--- src/rtl/ddr_train_pkg.sv ---
// Shared types and sizing helpers for the DDR4 PHY training controllers.
package ddr_train_pkg;

  typedef enum logic [3:0] {
    ST_IDLE,
    ST_LOAD,
    ST_CLEAR,
    ST_SETTLE,
    ST_SAMPLE,
    ST_STEP,
    ST_BACK,
    ST_BSETTLE,
    ST_NEXT,
    ST_FIN
  } train_state_e;

  typedef enum logic [1:0] {
    SC_NONE,
    SC_EARLY,
    SC_LATE
  } sample_class_e;

  // Bits needed to hold any value in 0..max_val (never less than one bit).
  function automatic int unsigned cnt_w(input int unsigned max_val);
    return (max_val < 2) ? 1 : $clog2(max_val + 1);
  endfunction

endpackage

--- src/rtl/dqsw_lane_mux.sv ---
// Selects the active lane's eye-monitor/range inputs and fans the shared
// load/move/clear strobes out to that lane only.
module dqsw_lane_mux
  import ddr_train_pkg::*;
#(
  parameter int unsigned NUM_LANES = 2,
  parameter int unsigned LW        = 1
) (
  input  logic [LW-1:0]        lane_i,
  input  logic [NUM_LANES-1:0] early_i,
  input  logic [NUM_LANES-1:0] late_i,
  input  logic [NUM_LANES-1:0] oor_i,
  input  logic                 load_en_i,
  input  logic                 move_en_i,
  input  logic                 clr_en_i,
  output sample_class_e        class_o,
  output logic                 oor_o,
  output logic [NUM_LANES-1:0] load_o,
  output logic [NUM_LANES-1:0] move_o,
  output logic [NUM_LANES-1:0] clr_o
);

  logic [NUM_LANES-1:0] sel;
  logic                 early;
  logic                 late;

  always_comb begin
    sel   = '0;
    early = 1'b0;
    late  = 1'b0;
    oor_o = 1'b0;
    for (int unsigned i = 0; i < NUM_LANES; i++) begin
      if (lane_i == LW'(i)) begin
        sel[i] = 1'b1;
        early  = early_i[i];
        late   = late_i[i];
        oor_o  = oor_i[i];
      end
    end
  end

  always_comb begin
    class_o = SC_NONE;
    if (early && !late) begin
      class_o = SC_EARLY;
    end else if (late && !early) begin
      class_o = SC_LATE;
    end
  end

  assign load_o = sel & {NUM_LANES{load_en_i}};
  assign move_o = sel & {NUM_LANES{move_en_i}};
  assign clr_o  = sel & {NUM_LANES{clr_en_i}};

endmodule

--- src/rtl/dqsw_train_sweep_ctrl.sv ---
// DQSW write-levelling sweep: per lane, step the tap up until an early->late
// transition is seen, back off a few taps, and record the tap or a fail flag.
module dqsw_train_sweep_ctrl
  import ddr_train_pkg::*;
#(
  parameter int unsigned NUM_LANES     = 2,
  parameter int unsigned TAP_W         = 8,
  parameter int unsigned MAX_TAP       = 127,
  parameter int unsigned SETTLE_CYCLES = 8,
  parameter int unsigned BACKOFF       = 4
) (
  input  logic                       FAB_CLK,
  input  logic                       RESET_N,
  input  logic                       START,
  output logic                       BUSY,
  output logic                       DONE,
  output logic [NUM_LANES-1:0]       DELAY_LINE_LOAD,
  output logic [NUM_LANES-1:0]       DELAY_LINE_MOVE,
  output logic                       DELAY_LINE_DIRECTION,
  output logic [NUM_LANES-1:0]       EYE_MONITOR_CLEAR_FLAGS,
  input  logic [NUM_LANES-1:0]       EYE_MONITOR_EARLY,
  input  logic [NUM_LANES-1:0]       EYE_MONITOR_LATE,
  input  logic [NUM_LANES-1:0]       DELAY_LINE_OUT_OF_RANGE,
  output logic [NUM_LANES*TAP_W-1:0] TAP_RESULT,
  output logic [NUM_LANES-1:0]       LANE_FAIL
);

  localparam int unsigned LW  = cnt_w(NUM_LANES - 1);
  localparam int unsigned TCW = cnt_w(MAX_TAP);
  localparam int unsigned SW  = cnt_w(SETTLE_CYCLES);
  localparam int unsigned BW  = cnt_w(BACKOFF);

  train_state_e               state_q, state_d;
  logic [LW-1:0]              lane_q, lane_d;
  logic [TCW-1:0]             tap_q, tap_d;
  logic                       seen_q, seen_d;
  logic [SW-1:0]              settle_q, settle_d;
  logic [BW-1:0]              rem_q, rem_d;
  logic [NUM_LANES*TAP_W-1:0] res_q, res_d;
  logic [NUM_LANES-1:0]       fail_q, fail_d;

  logic          load_en, move_en, clr_en;
  logic          dir;
  logic          store_res, set_fail;
  logic          edge_hit;
  sample_class_e lane_class;
  logic          lane_oor;

  dqsw_lane_mux #(
    .NUM_LANES (NUM_LANES),
    .LW        (LW)
  ) u_lane_mux (
    .lane_i    (lane_q),
    .early_i   (EYE_MONITOR_EARLY),
    .late_i    (EYE_MONITOR_LATE),
    .oor_i     (DELAY_LINE_OUT_OF_RANGE),
    // Strobes are masked while reset is asserted so an aborted sweep never
    // emits a move/load in the reset cycle itself.
    .load_en_i (load_en && RESET_N),
    .move_en_i (move_en && RESET_N),
    .clr_en_i  (clr_en && RESET_N),
    .class_o   (lane_class),
    .oor_o     (lane_oor),
    .load_o    (DELAY_LINE_LOAD),
    .move_o    (DELAY_LINE_MOVE),
    .clr_o     (EYE_MONITOR_CLEAR_FLAGS)
  );

  always_ff @(posedge FAB_CLK) begin
    if (!RESET_N) begin
      state_q  <= ST_IDLE;
      lane_q   <= '0;
      tap_q    <= '0;
      seen_q   <= 1'b0;
      settle_q <= '0;
      rem_q    <= '0;
      res_q    <= '0;
      fail_q   <= '0;
    end else begin
      state_q  <= state_d;
      lane_q   <= lane_d;
      tap_q    <= tap_d;
      seen_q   <= seen_d;
      settle_q <= settle_d;
      rem_q    <= rem_d;
      res_q    <= res_d;
      fail_q   <= fail_d;
    end
  end

  assign edge_hit = seen_q && (lane_class == SC_LATE);

  always_comb begin
    state_d   = state_q;
    lane_d    = lane_q;
    tap_d     = tap_q;
    seen_d    = seen_q;
    settle_d  = settle_q;
    rem_d     = rem_q;
    res_d     = res_q;
    fail_d    = fail_q;
    load_en   = 1'b0;
    move_en   = 1'b0;
    clr_en    = 1'b0;
    dir       = 1'b1;
    store_res = 1'b0;
    set_fail  = 1'b0;

    case (state_q)
      ST_IDLE: begin
        if (START) begin
          lane_d  = '0;
          res_d   = '0;
          fail_d  = '0;
          state_d = ST_LOAD;
        end
      end
      ST_LOAD: begin
        load_en = 1'b1;
        tap_d   = '0;
        seen_d  = 1'b0;
        state_d = ST_CLEAR;
      end
      ST_CLEAR: begin
        clr_en   = 1'b1;
        settle_d = SW'(SETTLE_CYCLES - 1);
        state_d  = ST_SETTLE;
      end
      ST_SETTLE: begin
        if (settle_q == '0) begin
          state_d = ST_SAMPLE;
        end else begin
          settle_d = settle_q - SW'(1);
        end
      end
      ST_SAMPLE: begin
        if (edge_hit) begin
          // Direction drops here so it is stable a cycle before the first back-off pulse.
          dir     = 1'b0;
          rem_d   = (32'(tap_q) < BACKOFF) ? BW'(tap_q) : BW'(BACKOFF);
          state_d = ST_BACK;
        end else if (lane_oor || (tap_q == TCW'(MAX_TAP))) begin
          set_fail  = 1'b1;
          store_res = 1'b1;
          state_d   = ST_NEXT;
        end else begin
          seen_d  = seen_q || (lane_class == SC_EARLY);
          state_d = ST_STEP;
        end
      end
      ST_STEP: begin
        move_en = 1'b1;
        tap_d   = tap_q + TCW'(1);
        state_d = ST_CLEAR;
      end
      ST_BACK: begin
        dir = 1'b0;
        if (rem_q != '0) begin
          move_en = 1'b1;
          rem_d   = rem_q - BW'(1);
          if (tap_q != '0) begin
            tap_d = tap_q - TCW'(1);
          end
          state_d = ST_BSETTLE;
        end else begin
          store_res = 1'b1;
          state_d   = ST_NEXT;
        end
      end
      ST_BSETTLE: begin
        dir     = 1'b0;
        state_d = ST_BACK;
      end
      ST_NEXT: begin
        if (lane_q == LW'(NUM_LANES - 1)) begin
          state_d = ST_FIN;
        end else begin
          lane_d  = lane_q + LW'(1);
          state_d = ST_LOAD;
        end
      end
      ST_FIN: begin
        state_d = ST_IDLE;
      end
      default: begin
        state_d = ST_IDLE;
      end
    endcase

    for (int unsigned i = 0; i < NUM_LANES; i++) begin
      if (lane_q == LW'(i)) begin
        if (store_res) begin
          res_d[i*TAP_W +: TAP_W] = TAP_W'(tap_q);
        end
        if (set_fail) begin
          fail_d[i] = 1'b1;
        end
      end
    end
  end

  assign BUSY                 = (state_q != ST_IDLE) && (state_q != ST_FIN);
  assign DONE                 = (state_q == ST_FIN);
  assign DELAY_LINE_DIRECTION = dir;
  assign TAP_RESULT           = res_q;
  assign LANE_FAIL            = fail_q;

endmodule

--- config.mk ---
export PLATFORM = ihp-sg13g2
export DESIGN_NAME = dqsw_train_sweep_ctrl
export DESIGN_NICKNAME = d
export VERILOG_FILES = /design/src/rtl/ddr_train_pkg.sv /design/src/rtl/dqsw_lane_mux.sv /design/src/rtl/dqsw_train_sweep_ctrl.sv
export SDC_FILE = /design/constraint.sdc
export NUM_CORES = 1
export LEC_CHECK = 0
export BUFFER_PORTS_ARGS = -buffer_cell sg13g2_buf_4
export CORE_MARGIN = 20
export CORE_UTILIZATION = 59
export CTS_CLUSTER_SIZE = 5
export DETAILED_ROUTE_END_ITERATION = 12
export PLACE_DENSITY = 0.81
export SLEW_MARGIN = 20
export SYNTH_ARGS = -nofsm -noshare
export SYNTH_HDL_FRONTEND = slang
export SYNTH_SLANG_ARGS = --single-unit
--- constraint.sdc ---
create_clock -name FAB_CLK -period 1.4 [get_ports FAB_CLK]
set_input_delay 0.14 -clock FAB_CLK [delete_from_list [all_inputs] [get_ports FAB_CLK]]
set_output_delay 0.14 -clock FAB_CLK [all_outputs]
set_load 0.03 [all_outputs]
==> results by group, run 1 <==
Timing
  • Slew Limit Fails: 0
  • Hold Vio Cnt, Final: 0
  • Final period utilization: 93.55%
  • Peak Freq: 0.7635 GHz
  • Worst slew margin: 87.18%
  • Pins over their fanout limit: 0
  • Layout Skew: 0.007516 ns
  • Final setup vio count: 0
  • Unrepaired setup endpoints after global routing: no
  • Slew of the pin with the lowest slew margin: 0.3214 ns
  • Final hold slack: 0.1013 ns
  • Sum of negative setup slack: 0 ns
  • Min Clock Period, post-route: 1.310 ns

Routing
  • Avg WL per Cell: 22.71 µm
  • Remaining DRCs: 0
  • Post-route antenna net violation count: 0
  • Metal3 Routed Length: 4788 µm
  • Top routing layer in use: Metal4
  • Metal2 Routed Length: 5035 µm
  • Drt via density: 6.239
  • Via total after detailed routing: 2870
  • Starting DRT DRC Count: 164
  • Routed wl Metal4: 624 µm
  • Detailed Routing Iterations Pass 1: 4
  • Routed WL: 10450 µm

Global routing
  • Initial antenna violation count: 0
  • Largest net degree at the start of global routing: 9
  • Total GRT Usage: 8.463%
  • Gr ovfl total: 0
  • First-pass GRT wire length: 16500 µm
  • Vias in the first global route: 2741

Pwr
  • Power consumption: 3.106 mW
  • Sequential Power Share: 52.7%
  • Internal power: 2.196 mW
  • Clock power frac: 16.3%
  • Comb pwr share: 31.0%
  • Sw frac: 29.28%
  • Power Dens Cells: 521.5 nW/µm²
  • Leak: 150.0 nW
  • Switching power: 909.5 µW
  • Max rail drop VDD: 4.925 mV

Synthesis
  • Synth warn: 1
  • Mux contribution to synthesized area: 0.7557%
  • Largest family of logic cells by synthesized area: simple AND/OR/NAND/NOR gates
  • Synthesized netlist cell count: 349
  • Post-synthesis sequential area ratio: 38.77%
  • Xor/xnor share of the synthesized area: 0.3023%
  • Syn Std Cell Area: 4803 µm²
  • Simple-gate share of the synthesized area: 38.69%
  • Ys flop type: dfrbpq_1
  • Compound-Gate Fraction of Synth Area: 14.61%
  • Yosys reg bits: 38
  • Post-Syn Area per Cell: 13.76 µm²
  • Synth cell types: 32

Clock network
  • Worst-Skew Late Latency: 0.23 ns
  • H-tree levels: 3
  • Clock sink total: 38
  • Clock transition at path regs: 0.05 ns
  • Longest Clk Path Bufs: 2
  • TritonCTS Buffers: 9
  • TritonCTS clock tree: done
  • Root buf cell: buf_4
  • Cts hold-fix bufs: 0

Worst setup path
  • CP startpoint kind: flip-flop
  • Critical path class: flip-flop to flip-flop
  • Critical path arrival: 1.41 ns
  • Crit path max fanout: 8
  • Worst reg2reg path depth: 7
  • Worst R2R Setup Slack: 0.09 ns
  • Crit. End Element: flip-flop
  • Req. time, crit path: 1.50 ns

Run status
  • Outcome: finished clean

Place
  • Final Wtd Congestion: 0.5386
  • IO buf count: 35
  • Placed wire-length estimate: 8096 µm

Worst hold path
  • Worst hold path type: input port to flip-flop
  • Hold Path Depth: 3

Floorplanning
  • Die height: 130.2 µm
  • Boundary pin count: 36
  • Die ar.: 16960 µm²
  • Core footprint: 7804 µm²
  • Starting density of the core: 61.54%
  • Site row count: 23
  • DIE WIDTH: 130.2 µm
  • Tapcell Cnt: 0

Final layout
  • Share of layout cells above drive strength 1: 16.30%
  • Fillers: 360
  • Diode count: 0
  • Nets: 469
  • Area grow syn2layout: 23.99%

Flow run
  • Max-cap violations: 0
-- through the flow --
step	util [%]	cell area [µm²]	setup WS [ns]	std cells
2_1_floorplan	-	5071	0.2320	386
3_3_place_gp	72.98	5695	0.08993	441
3_5_place_dp	72.98	5695	0.03820	441
4_1_cts	74.87	5842	0.0001309	452
5_1_grt	76.31	5955	0.002594	460
6_report	76.31	5955	0.09025	460
-- what timing repair did --
action	in CTS	in global routing
setup endpoints to repair	4	24
pin swaps	0	7
resized for setup	2	12
setup buffers	0	8
-- critical path: stages (launching register included) --
cell	delay, ns
dfrbpq_1	0.23
and3_1	0.16
nand4_1	0.14
a221oi_1	0.20
buf_2	0.14
buf_2	0.12
or2_1	0.10
nand3_1	0.09
-- cells in the final DEF (no fill, tap or decap), drive strengths merged, types with 15 or more instances in the layout --
cell    instances
inv            15
nor3           23
nand2          35
buf            99
tiehi          38
a22oi          21
nand4          20
nor2           29
or2            19
and2           19
nand3          23
dfrbpq         38
-- synth_stat cells, types with 5 or more instances --
master | number | area share (%)
a21o_1 | 5 | 1.3
a21oi_1 | 12 | 2.3
a221oi_1 | 12 | 3.6
a22oi_1 | 21 | 4.7
and2_1 | 19 | 3.6
and3_1 | 5 | 1.3
buf_1 | 13 | 2.0
buf_2 | 10 | 1.9
dfrbpq_1 | 38 | 39
inv_1 | 13 | 1.5
nand2_1 | 35 | 5.3
nand2b_1 | 9 | 1.7
nand3_1 | 23 | 4.3
nand4_1 | 20 | 4.5
nor2_1 | 28 | 4.2
nor2b_1 | 7 | 1.3
nor3_1 | 22 | 4.2
o21ai_1 | 14 | 2.6
or2_1 | 19 | 3.6
-- state kept, by name (all words and copies together) (netlist names) --
| signal | flops |
|---|---|
| LANE_FAIL | 2 |
| TAP_RESULT | 16 |
| lane_q | 1 |
| rem_q | 3 |
| seen_q | 1 |
| settle_q | 4 |
| state_q | 4 |
| tap_q | 7 |
-- layer usage --
metal	up-vias	track usage, %
Metal3	122	13.33
Metal4	0	0.3031
Metal2	1283	21.27
Metal1	1465	-
Metal5	-	0
-- power groups by stage --
stage	Sequential (mW)	Clock, mW	Combinational [mW]
2_1_floorplan	1.62	0	0.638
3_3_place_gp	1.64	0	0.872
3_5_place_dp	1.65	0	0.890
4_1_cts	1.63	0.515	0.901
5_1_grt	1.64	0.561	1.04
6_report	1.64	0.506	0.963
-- cell type report --
cell class | count | area [µm²] | share of cell area (%)
clock inverter | 2 | 10.89 | 0.1828
clock buffer | 9 | 130.6 | 2.194
tie | 38 | 275.8 | 4.631
sequential | 38 | 1865 | 31.32
inverter | 13 | 70.76 | 1.188
timing repair buffer | 90 | 965.3 | 16.21
multi-input combinational | 270 | 2636 | 44.27
-- final timing paths --
path / from / endpoint
worst min-delay path: RESET_N / rem_q[2]$_SDFFE_PN0P_
worst min register to register: settle_q[3]$_SDFFE_PN0P_ / settle_q[3]$_SDFFE_PN0P_
worst max-delay path: tap_q[3]$_SDFFE_PN0P_ / TAP_RESULT[4]$_SDFF_PN0_
worst max register to register: tap_q[3]$_SDFFE_PN0P_ / TAP_RESULT[4]$_SDFF_PN0_
-- cell families (layout without fill, tap and decap cells) --
family / count (synthesis) / in the layout
simple gates: 203 / 203
compound gates: 64 / 64
buf+inv: 40 / 114
flops: 38 / 38
mux: 2 / 2
other cells: 1 / 38
xor+xnor: 1 / 1
Power figures use the tool's default switching activity.
==> inputs of run 2 (changes only) <==
- BUFFER_PORTS_ARGS: -buffer_cell sg13g2_buf_4 -> not set
- CORE_UTILIZATION: 59 -> 45
- DONT_BUFFER_PORTS: not set -> 1
- PLACE_DENSITY: 0.81 -> 0.6
==> results by group, run 2 (synthesized netlist as in run 1, its figures left out) <==
Run status
  • Outcome: finished clean

Timing
  • Final period utilization: 93.54%
  • Unrepaired setup endpoints after global routing: no
  • Layout Skew: 0.008296 ns
  • Final hold slack: 0.04299 ns
  • Slew Limit Fails: 0
  • Pins over their fanout limit: 0
  • Sum of negative setup slack: 0 ns
  • Min Clock Period, post-route: 1.310 ns
  • Peak Freq: 0.7636 GHz
  • Slew of the pin with the lowest slew margin: 0.3700 ns
  • Hold Vio Cnt, Final: 0
  • Worst slew margin: 85.25%
  • Final setup vio count: 0

Floorplanning
  • DIE WIDTH: 143.3 µm
  • Die ar.: 20540 µm²
  • Die height: 143.3 µm
  • Core footprint: 10100 µm²
  • Starting density of the core: 47.57%
  • Site row count: 26
  • Boundary pin count: 36
  • Tapcell Cnt: 0

Worst setup path
  • Critical path class: flip-flop to output pin
  • Req. time, crit path: 1.26 ns
  • Crit. End Element: output pin
  • Crit path max fanout: 8
  • CP startpoint kind: flip-flop
  • Critical path arrival: 1.17 ns

Global routing
  • Metal3 usage: 12.05%
  • Gr ovfl total: 0
  • Global Route Metal4 Usage: 0.2075%
  • Largest net degree at the start of global routing: 29
  • Most used routing layer: Metal2
  • First-pass GRT wire length: 15930 µm
  • Vias in the first global route: 2601
  • Initial antenna violation count: 0
  • Total GRT Usage: 6.999%
  • GR Layer Usage Metal2: 16.21%

Place
  • Placed inst area: 5244 µm²
  • IO buf count: 0
  • Final Wtd Congestion: 0.4729
  • Placed wire-length estimate: 7733 µm

Routing
  • Post-route antenna net violation count: 0
  • Routed WL: 10430 µm
  • Drt via density: 6.282
  • Starting DRT DRC Count: 172
  • Avg WL per Cell: 24.13 µm
  • Via total after detailed routing: 2714
  • Detailed Routing Iterations Pass 1: 4
  • Remaining DRCs: 0

Pwr
  • Power Dens Cells: 544.9 nW/µm²
  • Leak: 300.4 nW
  • Max rail drop VDD: 9.750 mV

Final layout
  • Commonest non-fill, non-tap cell in the layout: buf_1
  • Max reg flops: 16
  • Area grow syn2layout: 15.41%
  • Share of layout cells above drive strength 1: 8.333%
  • Commonest non-fill, non-tap cells in the layout: buf_1, tiehi, nand2_1
  • Nets: 441
  • Diode count: 0
  • Design Area, Final: 5543 µm²
  • Fillers: 603

Clock network
  • TritonCTS clock tree: done
  • Clock sink total: 38
  • TritonCTS Buffers: 9
  • Clock transition at path regs: 0.05 ns
  • Root buf cell: buf_4
  • Longest Clk Path Bufs: 2
  • H-tree levels: 3
  • Worst-Skew Late Latency: 0.24 ns

Worst hold path
  • Worst hold path type: input port to flip-flop

Flow run
  • Max-cap violations: 0
==> run 2: cell count changes in the layout (fill, tap and decap cells not counted), moves of 3 or more <==
cell / previous run / this run
buf_4: 48 / 10
buf_8: 0 / 3
buf_1: 35 / 44
buf_2: 16 / 11
dlygate4sd3_1: 0 / 3
==> run 2: cell type report <==
type / instances / area [µm²] / share of cell area, %
tie: 38 / 275.8 / 4.975
clock buffer: 9 / 130.6 / 2.357
clock inverter: 2 / 10.89 / 0.1964
sequential: 38 / 1869 / 33.72
timing repair buffer: 62 / 553.4 / 9.984
multi-input combinational: 270 / 2631 / 47.46
inverter: 13 / 72.58 / 1.309
==> run 2: per-stage QoR <==
| stage | utilization (%) | power (mW) | cells | worst slack [ns] |
|---|---|---|---|---|
| floorplan | - | 2.261 | 386 | 0.2320 |
| global placement | 51.94 | 2.463 | 410 | 0.04699 |
| detailed placement | 51.94 | 2.464 | 410 | 0.03072 |
| CTS | 53.79 | 2.986 | 423 | 0.009966 |
| global route | 54.91 | 3.171 | 432 | 0.001755 |
| finish | 54.91 | 3.021 | 432 | 0.09041 |
==> run 2: path summary, 6_finish.rpt <==
path / from / to / slack [ns] / cells after the start
worst max-delay path: state_q[3]$_SDFFE_PN0P_ / DELAY_LINE_LOAD[1] / 0.09 / 5
worst min-delay path: RESET_N / state_q[3]$_SDFFE_PN0P_ / 0.04 / 2
worst min register to register: settle_q[3]$_SDFFE_PN0P_ / settle_q[3]$_SDFFE_PN0P_ / 0.28 / 1
worst max register to register: tap_q[4]$_SDFFE_PN0P_ / LANE_FAIL[0]$_SDFF_PN0_ / 0.11 / 8
==> run 2: repair_timing <==
action,CTS,global route
hold endpoints to repair,1,4
setup endpoints to repair,5,18
pin swaps,0,5
hold buffers,2,1
cloned,0,0
setup buffers,0,8
gates resized for setup,3,12
==> run 2: report_power, final <==
part / total (mW) / internal [mW] / switching [mW]
registers: 1.64 / 1.57 / 0.0683
logic: 0.869 / 0.314 / 0.556
clock network: 0.510 / 0.240 / 0.269
total: 3.02 / 2.13 / 0.893
==> run 2: worst max-delay path: stages, from the launching register on <==
cell	delay (ns)
dfrbpq_1	0.24
buf_1	0.15
nor2_2	0.15
nand2_1	0.10
nor2_1	0.12
buf_1	0.18
==> run 2: per-layer routing <==
metal	up-vias	wire length [µm]	part of all wire, %
Metal1	1400	-	-
Metal2	1240	4995	48
Metal3	74	5030	48
Metal4	0	400	3.8
Metal5	-	0	0
==> inputs of run 3 (changes only) <==
- REMOVE_ABC_BUFFERS: not set -> 1
==> results by group, run 3 (synthesized netlist as in run 1, its figures left out) <==
Routing
  • Metal2 Routed Length: 4948 µm
  • Via total after detailed routing: 2683
  • Drt via density: 6.269
  • Metal3 Routed Length: 4677 µm
  • Avg WL per Cell: 23.72 µm
  • Starting DRT DRC Count: 190
  • Routed WL: 10150 µm
  • Detailed Routing Iterations Pass 1: 4
  • Post-route antenna net violation count: 0
  • Routed wl Metal4: 488 µm
  • Remaining DRCs: 0

Timing
  • Pins over their fanout limit: 0
  • Unrepaired setup endpoints after global routing: yes
  • Final setup vio count: 0
  • Sum of negative setup slack: 0 ns
  • Layout Skew: 0.006947 ns
  • Hold Vio Cnt, Final: 0
  • Peak Freq: 0.7616 GHz
  • Min Clock Period, post-route: 1.313 ns
  • Slew of the pin with the lowest slew margin: 0.3324 ns
  • Worst slew margin: 86.74%
  • Slew Limit Fails: 0
  • Setup ws final: 0.08692 ns
  • Final period utilization: 93.79%

Final layout
  • Max reg flops: 16
  • Design Area, Final: 5510 µm²
  • Post-Route Utilization: 54.58%
  • Share of layout cells above drive strength 1: 8.178%
  • Commonest non-fill, non-tap cells in the layout: buf_1, tiehi, dfrbpq_1, nand2_1, nor2_1
  • Commonest non-fill, non-tap cell in the layout: buf_1
  • Diode count: 0
  • Nets: 437
  • Area grow syn2layout: 14.73%
  • Final cell count without fillers: 428

Floorplanning
  • Die ar.: 20540 µm²
  • Tapcell Cnt: 0
  • Die height: 143.3 µm
  • DIE WIDTH: 143.3 µm
  • Core footprint: 10100 µm²
  • Boundary pin count: 36
  • Site row count: 26
  • Starting density of the core: 47.57%

Place
  • Final Wtd Congestion: 0.4815
  • Place WS: 0.1006 ns
  • Placed inst area: 5327 µm²
  • IO buf count: 0
  • Placed cells: 414
  • Placed wire-length estimate: 7960 µm

Global routing
  • Total GRT Usage: 7.004%
  • Vias in the first global route: 2660
  • Gr ovfl total: 0
  • Initial antenna violation count: 0
  • Largest net degree at the start of global routing: 29
  • First-pass GRT wire length: 16110 µm

Clock network
  • TritonCTS clock tree: done
  • H-tree levels: 3
  • Root buf cell: buf_4
  • Longest Clk Path Bufs: 2
  • Cts hold-fix bufs: 0
  • Clock transition at path regs: 0.04 ns
  • Clock sink total: 38
  • TritonCTS Buffers: 9
  • Worst-Skew Late Latency: 0.23 ns

Worst setup path
  • Crit path largest cell delay: 0.22 ns
  • Critical path class: flip-flop to flip-flop
  • Worst reg2reg path depth: 8
  • Req. time, crit path: 1.50 ns
  • Crit path buf inv count: 3
  • Slowest CP cell: dfrbpq_1
  • Critical path cell sequence: and3_1 -> nand4_1 -> a221oi_1 -> buf_4 -> buf_8 -> buf_2 -> nand2_1 -> nand3_1
  • Crit. End Element: flip-flop
  • CP startpoint kind: flip-flop
  • FF-to-FF End: TAP_RESULT[1]$_SDFF_PN0_
  • Crit path max fanout: 8
  • Worst R2R Setup Slack: 0.09 ns
  • Critical path arrival: 1.42 ns
  • Crit path max-delay family: simple AND/OR/NAND/NOR gates
  • FF-to-FF Start: tap_q[3]$_SDFFE_PN0P_

Worst hold path
  • Worst min-delay path endpoint: rem_q[2]$_SDFFE_PN0P_
  • Worst min-delay path startpoint: RESET_N
  • Hold Path Depth: 2
  • Worst hold path type: input port to flip-flop

Pwr
  • Power Dens Cells: 546.3 nW/µm²
  • Max rail drop VDD: 3.958 mV
  • Leak: 305.1 nW

Flow run
  • Max-cap violations: 0

Run status
  • Outcome: finished clean
[run 3: worst max-delay path by stage]
stage / startpoint / end / slack [ns] / cells after the start
after global routing: state_q[0]$_SDFFE_PN0P_ / DELAY_LINE_MOVE[1] / -0.002 / 6
after floorplan: lane_q$_SDFFE_PN0P_ / TAP_RESULT[9]$_SDFF_PN0_ / -0.59 / 5
final: tap_q[3]$_SDFFE_PN0P_ / TAP_RESULT[1]$_SDFF_PN0_ / 0.09 / 8
after CTS: state_q[1]$_SDFFE_PN0P_ / DELAY_LINE_MOVE[1] / 0.01 / 6
after global placement: lane_q$_SDFFE_PN0P_ / rem_q[2]$_SDFFE_PN0P_ / 0.1 / 7
after detailed placement: tap_q[3]$_SDFFE_PN0P_ / TAP_RESULT[4]$_SDFF_PN0_ / 0.10 / 7
[run 3: worst register-to-register path, stage by stage, from the launching register on]
cell,delay (ns)
dfrbpq_1,0.22
and3_1,0.17
nand4_1,0.14
a221oi_1,0.22
buf_4,0.18
buf_8,0.09
buf_2,0.08
nand2_1,0.05
nand3_1,0.05
[run 3: metal layers]
layer / global-route usage [%] / share of wire [%] / vias to the layer above
Metal1: - / - / 1397
Metal2: 16.99 / 49 / 1206
Metal3: 11.57 / 46 / 77
Metal4: 0.06917 / 4.8 / 3
Metal5: 0 / 0.37 / -
[run 3: cell type report]
type | instances | area (µm²)
fill | 594 | 4585
sequential | 38 | 1867
inverter | 13 | 72.58
clock inverter | 2 | 10.89
multi-input combinational | 270 | 2615
timing repair buffer | 58 | 538.9
clock buffer | 9 | 130.6
tie | 38 | 275.8
[run 3: repair_timing]
| action | in CTS | in global routing |
|---|---|---|
| resized for setup | 0 | 10 |
| endpoints found under the setup margin | 0 | 21 |
| setup buffers | 0 | 3 |
[run 3: per-stage QoR]
step / hold WS (ns) / total power [mW]
after floorplan: 0.2271 / 2.160
after global placement: 0.2496 / 2.496
after detailed placement: 0.2504 / 2.502
after CTS: 0.003357 / 3.006
after global routing: 0.02182 / 3.163
final: 0.01487 / 3.010
[run 3: where the power goes]
part / internal (mW) / total, mW / switching, mW
clock network: 0.240 / 0.498 / 0.258
registers: 1.57 / 1.64 / 0.0690
logic: 0.320 / 0.869 / 0.548
total: 2.13 / 3.01 / 0.876
